--- src/rtl/alu_shift_wb_queue.sv ---
// Writeback skid queue behind the shift ALU: a circular buffer of shift results
// with per-thread kill on exception, auto-drain of killed slots and head parity check.
module alu_shift_wb_queue #(
   parameter  int DEPTH     = 4,
   parameter  int REG_WIDTH = 5,
   localparam int PTR_W     = $clog2(DEPTH)
) (
   input  logic                 clk,
   input  logic                 rst,
   input  logic                 except,
   input  logic                 except_thread,
   input  logic                 in_vld,
   output logic                 in_rdy,
   input  logic [65:0]          in_res,
   input  logic [5:0]           in_flags,
   input  logic [REG_WIDTH-1:0] in_tag,
   input  logic                 in_thread,
   output logic                 out_vld,
   input  logic                 out_rdy,
   output logic [65:0]          out_res,
   output logic [5:0]           out_flags,
   output logic [REG_WIDTH-1:0] out_tag,
   output logic                 out_thread,
   output logic                 out_perr,
   output logic [PTR_W:0]       count
);

   // Handshake: a transfer happens on a posedge where valid and ready are both
   // high; in_rdy depends on count only, out_vld never depends on out_rdy.

   localparam logic [PTR_W:0]   CNT_FULL = (PTR_W+1)'(DEPTH);
   localparam logic [PTR_W:0]   CNT_ONE  = (PTR_W+1)'(1);
   localparam logic [PTR_W-1:0] PTR_ONE  = PTR_W'(1);

   logic [PTR_W-1:0]     head_q, head_d;
   logic [PTR_W-1:0]     tail_q, tail_d;
   logic [PTR_W:0]       count_q, count_d;
   logic [DEPTH-1:0]     live_q, live_d;

   logic [65:0]          res_q    [DEPTH];
   logic [5:0]           flags_q  [DEPTH];
   logic [REG_WIDTH-1:0] tag_q    [DEPTH];
   logic [DEPTH-1:0]     thread_q;

   logic nonempty, head_live, push, pop, drain, retire, flush_in;

   always_comb begin
      nonempty  = (count_q != '0);
      head_live = live_q[head_q];
      in_rdy    = (count_q != CNT_FULL);
      // Same-thread pushes racing a flush belong to the squashed path.
      flush_in  = except & (in_thread == except_thread);
      push      = in_vld & in_rdy & ~flush_in;
      out_vld   = head_live & nonempty;
      pop       = out_vld & out_rdy;
      drain     = nonempty & ~head_live;
      retire    = pop | drain;
   end

   always_comb begin
      head_d  = retire ? head_q + PTR_ONE : head_q;
      tail_d  = push   ? tail_q + PTR_ONE : tail_q;
      count_d = count_q;
      unique case ({push, retire})
         2'b10:   count_d = count_q + CNT_ONE;
         2'b01:   count_d = count_q - CNT_ONE;
         default: count_d = count_q;
      endcase
   end

   // Order matters: retire clear, then flush kill, then the fresh push sets live.
   always_comb begin
      live_d = live_q;
      if (retire) live_d[head_q] = 1'b0;
      if (except) begin
         for (int i = 0; i < DEPTH; i++) begin
            if (thread_q[i] == except_thread) live_d[i] = 1'b0;
         end
      end
      if (push) live_d[tail_q] = 1'b1;
   end

   always_ff @(posedge clk) begin
      if (!rst) begin
         head_q  <= '0;
         tail_q  <= '0;
         count_q <= '0;
         live_q  <= '0;
      end else begin
         head_q  <= head_d;
         tail_q  <= tail_d;
         count_q <= count_d;
         live_q  <= live_d;
      end
   end

   always_ff @(posedge clk) begin
      if (push) begin
         res_q[tail_q]    <= in_res;
         flags_q[tail_q]  <= in_flags;
         tag_q[tail_q]    <= in_tag;
         thread_q[tail_q] <= in_thread;
      end
   end

   always_comb begin
      out_res    = res_q[head_q];
      out_flags  = flags_q[head_q];
      out_tag    = tag_q[head_q];
      out_thread = thread_q[head_q];
      out_perr   = out_vld & ((^out_res[64:0]) != out_res[65]);
      count      = count_q;
   end

endmodule

--- config.mk ---
export PLATFORM = ihp-sg13g2
export DESIGN_NAME = alu_shift_wb_queue
export DESIGN_NICKNAME = d
export VERILOG_FILES = /design/src/rtl/alu_shift_wb_queue.sv
export SDC_FILE = /design/constraint.sdc
export NUM_CORES = 1
export LEC_CHECK = 0
export BUFFER_PORTS_ARGS = -buffer_cell sg13g2_buf_2
export CAP_MARGIN = 30
export CORE_UTILIZATION = 30
export DETAILED_ROUTE_END_ITERATION = 8
export SKIP_LAST_GASP = 1
export SLEW_MARGIN = 40
export SYNTH_ARGS = -nofsm -noshare
export SYNTH_HDL_FRONTEND = slang
export SYNTH_SLANG_ARGS = --single-unit
--- constraint.sdc ---
create_clock -name clk -period 2.4 [get_ports clk]
set_clock_uncertainty 0.2 [all_clocks]
set_input_delay 0.24 -clock clk [delete_from_list [all_inputs] [get_ports clk]]
set_output_delay 0.24 -clock clk [all_outputs]
set_load 0.02 [all_outputs]
## Word level (Yosys, flattened, before mapping)

Memory sizes are Yosys's and may differ from the RTL's. A register that Yosys moved wholly into a read port is not among the register bits.
Cells that the tools add are included.

- Add/sub/neg operators: 4
- $lt $le $gt $ge: 4
- Eq/ne operators: 9
- Multiplexer cells: 25
- Bitwise gates (word level): 13
- Reductions and logical operators: 5

Operators by type and width:

| operator | number |
|---|---|
| parity 65 bit | 1 |
| two-way mux 2 bit | 6 |
| two-way mux 4 bit | 3 |
| two-way mux 1 bit | 10 |
| bitwise AND 1 bit | 7 |
| < comparator 2 x 3 -> 1 bit, second input constant | 2 |
| case mux 3 bit (2 select lines) | 1 |
| == test 1 bit | 5 |
| adder 2 x 1 -> 2 bit, second input constant | 2 |
| bitwise AND 4 bit | 1 |
| binary-select mux 1 bit (select 2 bit) | 2 |
| bitwise mux 4 bit | 1 |
| demux 1 bit (select 2 bit) | 2 |
| greater-or-equal comparator 2 x 1 -> 1 bit, second input constant | 2 |
| NOT 4 bit | 1 |
| OR 4 bit | 1 |
| adder 3 x 1 -> 3 bit, second input constant | 1 |
| != test 3 bit, second input constant | 1 |
| nonzero test 3 bit | 1 |
| subtractor 3 x 1 -> 3 bit, second input constant | 1 |
| == test 2 x 1 -> 1 bit, second input constant | 1 |
| == test 2 bit, second input constant | 1 |
| logical AND 1 bit | 2 |
| NOT 1 bit | 2 |
| other kinds (3) | 3 |

- Flip-flop bits (word level): 15
- Memory bits (writable): 308
- Input port bits: 84
- Memories: 3

Memory list:

| name | depth | bits a word | rd ports | clocked after Yosys merged registers in | wr ports | line | text |
|---|---|---|---|---|---|---|---|
| res_q | 4 | 66 | 1 | 1 | 1 | 40 | `logic [65:0] res_q [DEPTH];` |
| flags_q | 4 | 6 | 1 | 1 | 1 | 41 | `logic [5:0] flags_q [DEPTH];` |
| tag_q | 4 | 5 | 1 | 1 | 1 | 42 | `logic [REG_WIDTH-1:0] tag_q [DEPTH];` |

## Longest topological paths before layout

Gate-level depths: netlist of run 1.

- Depth after elaboration: 11
- Gate-level depth with buffers: 11
- Gate-level depth less buffers: 9

## Worst setup path after synthesis of run 1

OpenSTA, ideal clock, no wires.

- Path kind: register -> output
- Start: reg (tool-made name)
- End: out out_perr
- Data arrival time: 1,606 ps
- Path slack: 354 ps
- Stages on the path, launching flop included: 12
- Path through: dfrbpq_1 -> buf_16 -> buf_16 -> mux4_1 -> xor2_1 -> xnor2_1 -> xnor2_1 -> xnor2_1 -> xnor2_1 -> xnor2_1 -> xnor2_1 -> and2_1

RTL lines:

| element | line | text |
|---|---|---|
| end, declared | 24 | `output logic out_perr,` |

==> impl_metrics.yaml, run 1 <==
final_layout:
  fillCellCount: 5140
  final_util_pct: 40.6
  syn_to_final_growth_pct: 32.7
  stdcell_area_mm2: 0.0358
  share_of_final_layout_standard_cells_stronger_than_drive_strength_1_pct: 16.7
  final_net_count: 1720
  antennaDiodeCount: 0
placement:
  place.gp.congestion: 0.495
  detailed_place_hpwl_um: 39700
  placed_area_mm2: 0.0316
  io_buffer_count: 167
critical_path:
  critPathArrivalTime_ns: 2.28
  cp_cell_sequence: "buf_1, buf_8, buf_16, buf_2, mux4_1, xnor2_1, xnor2_1, xnor2_1, xnor2_1, xnor2_1, and2_1, buf_8"
  r2r_start: "count[0]$_SDFFE_PN0P_"
  critPathMostFrequentCell: "sg13g2_xnor2_1"
  ff2ff_path_depth: 8
  worst_setup_path_endpoint: "out_perr"
  cp-end-kind: "primary output"
  cp_data_required_time_ns: 1.96
  critical_path.slowest_cell: "sg13g2_mux4_1"
  worstReg2RegEnd: "res_q[0][61]$_DFFE_PP_"
  worst_path_largest_cell_delay_ns: 0.31
  path_max_fanout: 7
  regToRegSetupSlack_ns: 0.44
  timing.setup.critical_path_class: "flop to primary output"
  setup.worst_path.start_class: "flop"
sta:
  rsz0062_at_grt: "yes"
  final.hold.worst_slack_ns: 0.114
  final_report_hold_violation_count: 0
  setup_viol: 1
  achievable_frequency_mhz: 367
  final.setup.worst_slack_ns: -0.324
  final_min_period_over_clock_period_pct: 114
  max-slew-margin-rel_pct: 87.5
  timing_worst_slew_pin_value_ns: 0.313
  min_period_ns: 2.72
  drv_fanout: 0
  slew_viol_final: 0
detailed_routing:
  drtIter0Drc: 305
  wl_um: 52100
  drt_first_pass_iters: 4
  routedWlPerCell_um: 31.7
  final_antenna_net_count: 0
  post_drt_via_cell_ratio: 5.37
  vias: 8820
  drt_drc_violations_left: 0
synth:
  netlist.area_leader.share_pct: 59.1
  main_combinational_cell_family_by_area_after_synthesis: "multiplexers"
  synthMuxAreaShare_pct: 32.2
  synth-simple-area-share_pct: 0.801
  synth_commonest_cells: "sg13g2_dfrbpq_1 (325), sg13g2_mux2_1 (312), sg13g2_mux4_1 (79)"
  synth.ff_latch_count: 325
  synth_area_per_cell_um2: 29.7
  synthDistinctLibCells: 21
  mapped_area_mm2: 0.0270
  most_repeated_cell_in_the_gate_level_netlist_after_synthesis: "sg13g2_dfrbpq_1"
  synth.yosys.warnings: 1
  synth_xor_area_share_pct: 4.09
  synth-seq-area-share_pct: 59.1
  synth-main-ff-cell: "sg13g2_dfrbpq_1"
  synth_largest_area_cell: "sg13g2_dfrbpq_1"
  syn-instance-count: 906
  ys_top_cells_by_area: "sg13g2_dfrbpq_1 (59%), sg13g2_mux2_1 (21%), sg13g2_mux4_1 (11%)"
  synth_compound_area_share_pct: 0.606
grt:
  grt_antenna_before_repair: 1
  overflow: 0
  grt_use_metal2_pct: 14.5
  groute.layer.metal4.usage_pct: 0
  grtUsagemetal3_pct: 10.2
  global_route_wire_length_before_repair_um: 77900
  first_global_vias: 10300
  pin_count_of_the_biggest_net_entering_global_routing: 9
  top_usage_layer: "Metal2"
  global_route_usage_over_all_layers_pct: 6.09
power:
  power_per_cell_area_mw_per_mm2: 735
  vdd_ir_drop_max_mv: 11.4
  total_leakage_power_nw: 3560
clocking:
  cts_tree: "built"
  clk_transition_reported_paths_ns: 0.02
  clock-root-buffer: "sg13g2_buf_16"
  clkSinkCount: 325
  clock_path_buffers: 3
  cts_buffers: 50
  htree_num_levels: 3
  insertion_delay_ns: 0.28
floorplanning:
  chipHeight_um: 335
  die_area_mm2: 0.112
  core_mm2: 0.0882
  num_tap_cells: 0
  placement_rows: 78
  floorplan.initialDensity_pct: 30.6
  number_of_ports_placed_on_the_die_boundary: 168
  chipWidth_um: 335
job:
  max-cap-violations: 0
status:
  failed_checks: "setup timing"
  status: "finished, violations left"
worst_hold_path:
  hold_path.class: "flop to flop"
-- cell usage in the layout, fill, tap and decap left out, drive strengths merged --
cell         synthesis  final
a21oi               12     12
and2                 1      1
buf                 59    391
dfrbpq             325    325
dlygate4sd3          0     80
inv                  9      9
mux2               312    312
mux4                79     79
nand2                7      7
nand2b               3      3
nand3                3      3
nor2                 9      9
nor2b                1      1
o21ai                6      6
or2                  3      3
tiehi                1    325
xnor2               68     68
xor2                 8      8
-- flip-flops by register name, indices dropped and copies added, names as in the netlist, named ones only --
name and cells:
res_q 264, flags_q 24, tag_q 20, live_q 4, thread_q 4, count 3, head_q 2, tail_q 2
-- timing repair --
item	in CTS	in global routing
endpoints found under the hold margin	318	0
setup buffers	4	3
pin swaps	10	15
hold buffers	80	0
gates resized for setup	6	3
setup endpoints to repair	1	1
-- power breakdown --
group,internal [mW],switching [mW]
Clock,3.48,1.70
Sequential,10.6,0.810
Combinational,5.20,4.50
Total,19.3,7.01
-- routing by layer --
| layer | share of wire (%) | up-vias | wire, um |
|---|---|---|---|
| Metal1 | - | 4822 | - |
| Metal2 | 54 | 3982 | 28300 |
| Metal3 | 46 | 14 | 23700 |
| Metal4 | 0.12 | 2 | 62 |
| Metal5 | 0.027 | - | 14 |
-- layout make-up --
| type | instances | area [um2] | area share [%] |
|---|---|---|---|
| Inverter | 9 | 49.0 | 0.137 |
| Sequential cell | 325 | 15900 | 44.5 |
| Timing Repair Buffer | 413 | 4660 | 13.0 |
| Tie cell | 325 | 2360 | 6.60 |
| Multi-Input combinational cell | 512 | 10200 | 28.4 |
| Clock buffer | 58 | 2610 | 7.30 |
-- metrics by stage --
step / power [mW] / setup slack [ns] / instances / TNS (ns)
3_5_place_dp: 21.1 / -0.243 / 1497 / -0.243
3_3_place_gp: 21.1 / -0.279 / 1497 / -0.279
2_1_floorplan: 18.0 / 0.354 / 1230 / 0
4_1_cts: 26.6 / -0.481 / 1639 / -0.481
6_report: 26.3 / -0.324 / 1642 / -0.324
5_1_grt: 27.6 / -0.592 / 1642 / -0.592
-- critical path: cells and delay by family, from the launching register on --
family,cells,cell delay [ns]
mux,1,0.31
simple gates,1,0.14
flops,1,0.19
buf+inv,5,0.58
xor+xnor,5,0.77
-- kinds of logic (layout without fill, tap and decap cells) --
kind of cell	count (synthesis)	in the layout
buffers and inverters	68	480
other	1	325
multiplexers	391	391
XOR/XNOR	76	76
AO/OA/AOI/OAI	18	18
AND/OR/NAND/NOR	27	27
flip-flops	325	325
-- how the worst min path moves through the flow --
stage                                  from                      end  slack, ns  cells after the start
detailed placement   res_q[0][43]$_DFFE_PP_   res_q[0][43]$_DFFE_PP_       0.11                      1
CTS                           except_thread     live_q[2]$_SDFF_PN0_        0.1                      5
global route                  except_thread     live_q[2]$_SDFF_PN0_       0.11                      5
global placement     res_q[2][47]$_DFFE_PP_   res_q[2][47]$_DFFE_PP_       0.11                      1
finish              flags_q[3][5]$_DFFE_PP_  flags_q[3][5]$_DFFE_PP_       0.11                      1
floorplan           flags_q[1][0]$_DFFE_PP_  flags_q[1][0]$_DFFE_PP_        0.1                      1
No activity file was read; power rests on OpenSTA's default activity.
==> run 2: changes to the inputs <==
--- a/config.mk
+++ b/config.mk
@@ -7,8 +7,10 @@
 export LEC_CHECK = 0
 export BUFFER_PORTS_ARGS = -buffer_cell sg13g2_buf_2
 export CAP_MARGIN = 30
+export CORE_ASPECT_RATIO = 0.5
 export CORE_UTILIZATION = 30
 export DETAILED_ROUTE_END_ITERATION = 8
+export REMOVE_ABC_BUFFERS = 1
 export SKIP_LAST_GASP = 1
 export SLEW_MARGIN = 40
 export SYNTH_ARGS = -nofsm -noshare
==> run 2 against run 1 <==
The flow still finishes with violations (setup timing). Sequential share of layout area up 0.34 points. Critical path depth is 1 higher. Via count is 0.80% lower. Flip-flop and latch count unchanged. Register-to-register slack got worse by 0.07 ns. Final area decreased by 0.75%. Fmax rose by 2.7%. Setup slack better by 0.071 ns.
==> impl_metrics.yaml, run 2 (synthesis gave the netlist of run 1 again) <==
floorplanning:
  core_mm2: 0.0880
  num_tap_cells: 0
  floorplan.initialDensity_pct: 30.6
  chipHeight_um: 247
  placement_rows: 55
  chipWidth_um: 459
  die_area_mm2: 0.113
  number_of_ports_placed_on_the_die_boundary: 168
sta:
  min_period_ns: 2.65
  rsz0062_at_grt: "yes"
  timing_worst_slew_pin_value_ns: 0.301
  final.setup.worst_slack_ns: -0.253
  drv_fanout: 0
  setup_viol: 1
  final_min_period_over_clock_period_pct: 111
  final.hold.worst_slack_ns: 0.0518
  achievable_frequency_mhz: 377
  final_report_hold_violation_count: 0
  max-slew-margin-rel_pct: 88.0
  slew_viol_final: 0
grt:
  global_route_wire_length_before_repair_um: 74500
  pin_count_of_the_biggest_net_entering_global_routing: 9
  overflow: 0
  grt_antenna_before_repair: 0
  global_route_usage_over_all_layers_pct: 5.60
  first_global_vias: 9916
job:
  max-cap-violations: 0
clocking:
  clk_transition_reported_paths_ns: 0.02
  cts_tree: "built"
  htree_num_levels: 3
  insertion_delay_ns: 0.27
  cts_buffers: 50
  clkSinkCount: 325
  clock-root-buffer: "sg13g2_buf_16"
  clock_path_buffers: 3
critical_path:
  cp_data_required_time_ns: 1.96
  critPathArrivalTime_ns: 2.21
  cp-end-kind: "primary output"
  timing.setup.critical_path_class: "flop to primary output"
  path_max_fanout: 7
  regToRegSetupSlack_ns: 0.37
  setup.worst_path.start_class: "flop"
final_layout:
  final_net_count: 1717
  seq_area_mm2: 0.0159
  layout.cells.most_common: "sg13g2_tiehi"
  reg_top3: "res_q x264, flags_q x24, tag_q x20"
  antennaDiodeCount: 0
  mostFrequentLayoutCells: "sg13g2_tiehi (325), sg13g2_dfrbpq_1 (323), sg13g2_mux2_1 (312)"
  share_of_final_layout_standard_cells_stronger_than_drive_strength_1_pct: 16.5
  fillCellCount: 5126
  final_util_pct: 40.3
  registers.top_by_ff_count: "res_q"
  largest_register_ffs: 264
  syn_to_final_growth_pct: 31.7
  area_of_the_multi_input_gates_mm2: 0.0102
status:
  failed_checks: "setup timing"
  status: "finished, violations left"
detailed_routing:
  drt_drc_violations_left: 0
  drt_first_pass_iters: 4
  vias: 8749
  post_drt_via_cell_ratio: 5.34
  wl_um: 49300
  final_antenna_net_count: 0
  drtIter0Drc: 336
  routedWlPerCell_um: 30.1
placement:
  place.gp.congestion: 0.442
  detailed_place_hpwl_um: 37400
  io_buffer_count: 167
worst_hold_path:
  hold_path.class: "input pin to flop"
-- run 2: metal layers --
| metal | GRT usage [%] | share of wire (%) | wire length, um |
|---|---|---|---|
| Metal5 | 0 | 0.022 | 11 |
| Metal4 | 0.0367 | 1.2 | 573 |
| Metal3 | 7.86 | 38 | 18500 |
| Metal2 | 15.2 | 61 | 30200 |
-- run 2: final cells by class --
type / count / area share, %
clock buffers: 58 / 7.35
repair buffers: 410 / 12.4
multi-input cells: 512 / 28.6
tie cells: 325 / 6.65
inverters: 9 / 0.138
flip-flops and latches: 325 / 44.9
-- run 2: path summary, 6_finish.rpt --
| kind | start | to | cells after the start |
|---|---|---|---|
| max reg2reg | count[0]$_SDFFE_PN0P_ | res_q[0][59]$_DFFE_PP_ | 9 |
| max | flop | out_perr | 13 |
| min | except | live_q[2]$_SDFF_PN0_ | 4 |
| min reg2reg | res_q[1][51]$_DFFE_PP_ | res_q[1][51]$_DFFE_PP_ | 1 |
-- run 2: critical path, stage by stage, from the launching register on --
cell and delay [ns]:
sg13g2_dfrbpq_2 0.20, sg13g2_buf_4 0.13, sg13g2_buf_4 0.16, sg13g2_mux4_1 0.28, sg13g2_xnor2_1 0.12, sg13g2_xnor2_1 0.12, sg13g2_xnor2_1 0.13, sg13g2_xnor2_1 0.12
sg13g2_xnor2_1 0.13, sg13g2_xnor2_1 0.13, sg13g2_xnor2_1 0.12, sg13g2_buf_2 0.12, sg13g2_and2_1 0.09, sg13g2_buf_2 0.10
-- run 2: timing repair --
item,in CTS,in global routing
gates resized for setup,11,1
setup buffers,3,0
pin swaps,8,2
endpoints found under the setup margin,1,8
endpoints found under the hold margin,309,0
hold buffers,79,0
-- run 2: through the flow --
stage,instance area [um2],setup TNS [ns],setup WS [ns],std cells
after detailed placement,31500,-0.120,-0.120,1499
after floorplan,28500,-352.74,-1.96,1171
final,35500,-0.253,-0.253,1639
after global routing,35500,-0.464,-0.464,1639
after global placement,31500,-0.126,-0.126,1499
after CTS,35500,-0.326,-0.326,1639
Power of run 2 is not shown: default switching activity piles up to over one toggle a cycle in this logic, so the estimate is an artifact.
==> run 3: changes to the inputs <==
--- a/config.mk
+++ b/config.mk
@@ -8,8 +8,10 @@
 export BUFFER_PORTS_ARGS = -buffer_cell sg13g2_buf_2
 export CAP_MARGIN = 30
 export CORE_ASPECT_RATIO = 0.5
-export CORE_UTILIZATION = 30
+export CORE_UTILIZATION = 50
 export DETAILED_ROUTE_END_ITERATION = 8
+export GPL_ROUTABILITY_DRIVEN = 0
+export PLACE_DENSITY = 0.72
 export REMOVE_ABC_BUFFERS = 1
 export SKIP_LAST_GASP = 1
 export SLEW_MARGIN = 40
==> run 3 against run 2 <==
The run still ends with setup timing unresolved. Flip-flop and latch count unchanged. Largest cell class unchanged. Highest routed layer is now Metal4. Via count up 2.7%. Register-to-register slack about the same. Critical path depth down 1. Hold slack worse by 0.021 ns. Fmax up 3.1%. Cell count down 0.98%. Core utilization up 26 points. Routed wire length down 2.1%. Setup slack better by 0.079 ns.
==> impl_metrics.yaml, run 3 (synthesis gave the netlist of run 1 again) <==
final_layout:
  layout.cells.most_common: "sg13g2_tiehi"
  largest_register_ffs: 264
  registers.top_by_ff_count: "res_q"
  antennaDiodeCount: 0
  stdcell_area_mm2: 0.0355
  syn_to_final_growth_pct: 31.6
  final_net_count: 1701
  mostFrequentLayoutCells: "sg13g2_tiehi (325), sg13g2_dfrbpq_1 (324), sg13g2_mux2_1 (312)"
  finished_layout_cells: 1623
  reg_top3: "res_q x264, flags_q x24, tag_q x20"
  final_util_pct: 66.5
  share_of_final_layout_standard_cells_stronger_than_drive_strength_1_pct: 16.8
grt:
  global_route_wire_length_before_repair_um: 74700
  overflow: 0
  first_global_vias: 10200
  pin_count_of_the_biggest_net_entering_global_routing: 9
  grt_antenna_before_repair: 0
  global_route_usage_over_all_layers_pct: 8.77
placement:
  placed_area_mm2: 0.0313
  io_buffer_count: 167
  number_of_placed_instances_with_taps_included: 1472
  detailed_place_hpwl_um: 36200
clocking:
  clock_path_buffers: 3
  htree_num_levels: 3
  insertion_delay_ns: 0.27
  cts_buffers: 50
  clkSinkCount: 325
  clock-root-buffer: "sg13g2_buf_16"
  cts_tree: "built"
  clk_transition_reported_paths_ns: 0.03
power:
  total_leakage_power_nw: 1430
  power_per_cell_area_mw_per_mm2: 742
  vdd_ir_drop_max_mv: 12.0
  design_power_total_mw: 26.3
detailed_routing:
  drt_drc_violations_left: 0
  final_antenna_net_count: 0
  wl_um: 48200
  vias: 8981
  post_drt_via_cell_ratio: 5.53
  drt_first_pass_iters: 4
  routedWlPerCell_um: 29.7
  drtIter0Drc: 275
sta:
  timing_worst_slew_pin_value_ns: 0.292
  drv_fanout: 0
  min_period_ns: 2.57
  rsz0062_at_grt: "yes"
  final.setup.worst_slack_ns: -0.174
  setup_viol: 1
  achievable_frequency_mhz: 388
  final_min_period_over_clock_period_pct: 107
  max-slew-margin-rel_pct: 88.4
  final_report_hold_violation_count: 0
  slew_viol_final: 0
floorplanning:
  number_of_ports_placed_on_the_die_boundary: 168
  core_mm2: 0.0533
  placement_rows: 43
  die_area_mm2: 0.0724
  chipWidth_um: 363
  chipHeight_um: 199
  num_tap_cells: 0
  floorplan.initialDensity_pct: 50.6
critical_path:
  critPathArrivalTime_ns: 2.13
  ff2ff_path_depth: 9
  timing.setup.critical_path_class: "flop to primary output"
  cp_data_required_time_ns: 1.96
  cp-end-kind: "primary output"
  path_max_fanout: 8
  setup.worst_path.start_class: "flop"
worst_hold_path:
  worstHoldPathCells: 3
  hold_path.class: "input pin to flop"
job:
  max-cap-violations: 0
status:
  failed_checks: "setup timing"
  status: "finished, violations left"
[run 3: changes by cell type in the layout (fill, tap and decap cells not counted), moves of 2 or more]
cell,change
sg13g2_buf_1,-19
sg13g2_buf_2,+6
sg13g2_buf_16,+2
sg13g2_buf_8,+5
sg13g2_buf_4,-9
[run 3: repair_timing]
action,in CTS,in global routing
hold buffers,78,0
setup buffers,11,5
endpoints found under the setup margin,1,29
gates resized for setup,10,8
pin swaps,10,16
hold endpoints to repair,312,0
[run 3: path summary, 6_finish.rpt]
check,from,endpoint,slack [ns]
max reg2reg,count[0]$_SDFFE_PN0P_,flags_q[2][0]$_DFFE_PP_,0.36
min,rst,count[1]$_SDFFE_PN0P_,0.03
min reg2reg,tag_q[2][4]$_DFFE_PP_,tag_q[2][4]$_DFFE_PP_,0.11
max,flop,out_perr,-0.17
[run 3: where the power goes]
group	total (mW)	switching [mW]	internal [mW]
registers	11.4	0.847	10.6
clock network	5.14	1.66	3.48
logic	9.74	4.39	5.35
[run 3: stage by stage]
stage,worst slack [ns],setup TNS [ns],hold slack (ns)
6_report,-0.174,-0.174,0.0305
4_1_cts,-0.244,-0.244,0.00411
5_1_grt,-0.376,-0.376,0.0269
3_3_place_gp,-0.0386,-0.0386,0.108
3_5_place_dp,-0.0253,-0.0253,0.109
2_1_floorplan,-1.96,-352.74,0.0993
[run 3: layout make-up]
cell class	instances	area, um2
multi-input combinational	512	10200
fill	2276	17800
inverter	9	49.0
clock buffer	58	2610
tie	325	2360
sequential	325	15900
timing repair buffer	394	4360
[run 3: critical path, stage by stage (launching register included)]
cell             delay [ns]
sg13g2_dfrbpq_1        0.19
sg13g2_buf_8           0.11
sg13g2_buf_1           0.19
sg13g2_mux4_1          0.20
sg13g2_xnor2_1         0.11
sg13g2_xnor2_1         0.13
sg13g2_xnor2_1         0.20
sg13g2_xnor2_1         0.14
sg13g2_xnor2_1         0.12
sg13g2_xnor2_1         0.13
sg13g2_xnor2_1         0.12
sg13g2_and2_1          0.12
sg13g2_buf_8           0.08
[run 3: layer usage]
metal / routed length (um) / up-vias / track usage (%)
Metal1: - / 4759 / -
Metal3: 19400 / 66 / 13.2
Metal5: 0 / - / 0
Metal4: 476 / 0 / 0
Metal2: 28400 / 4156 / 23.0
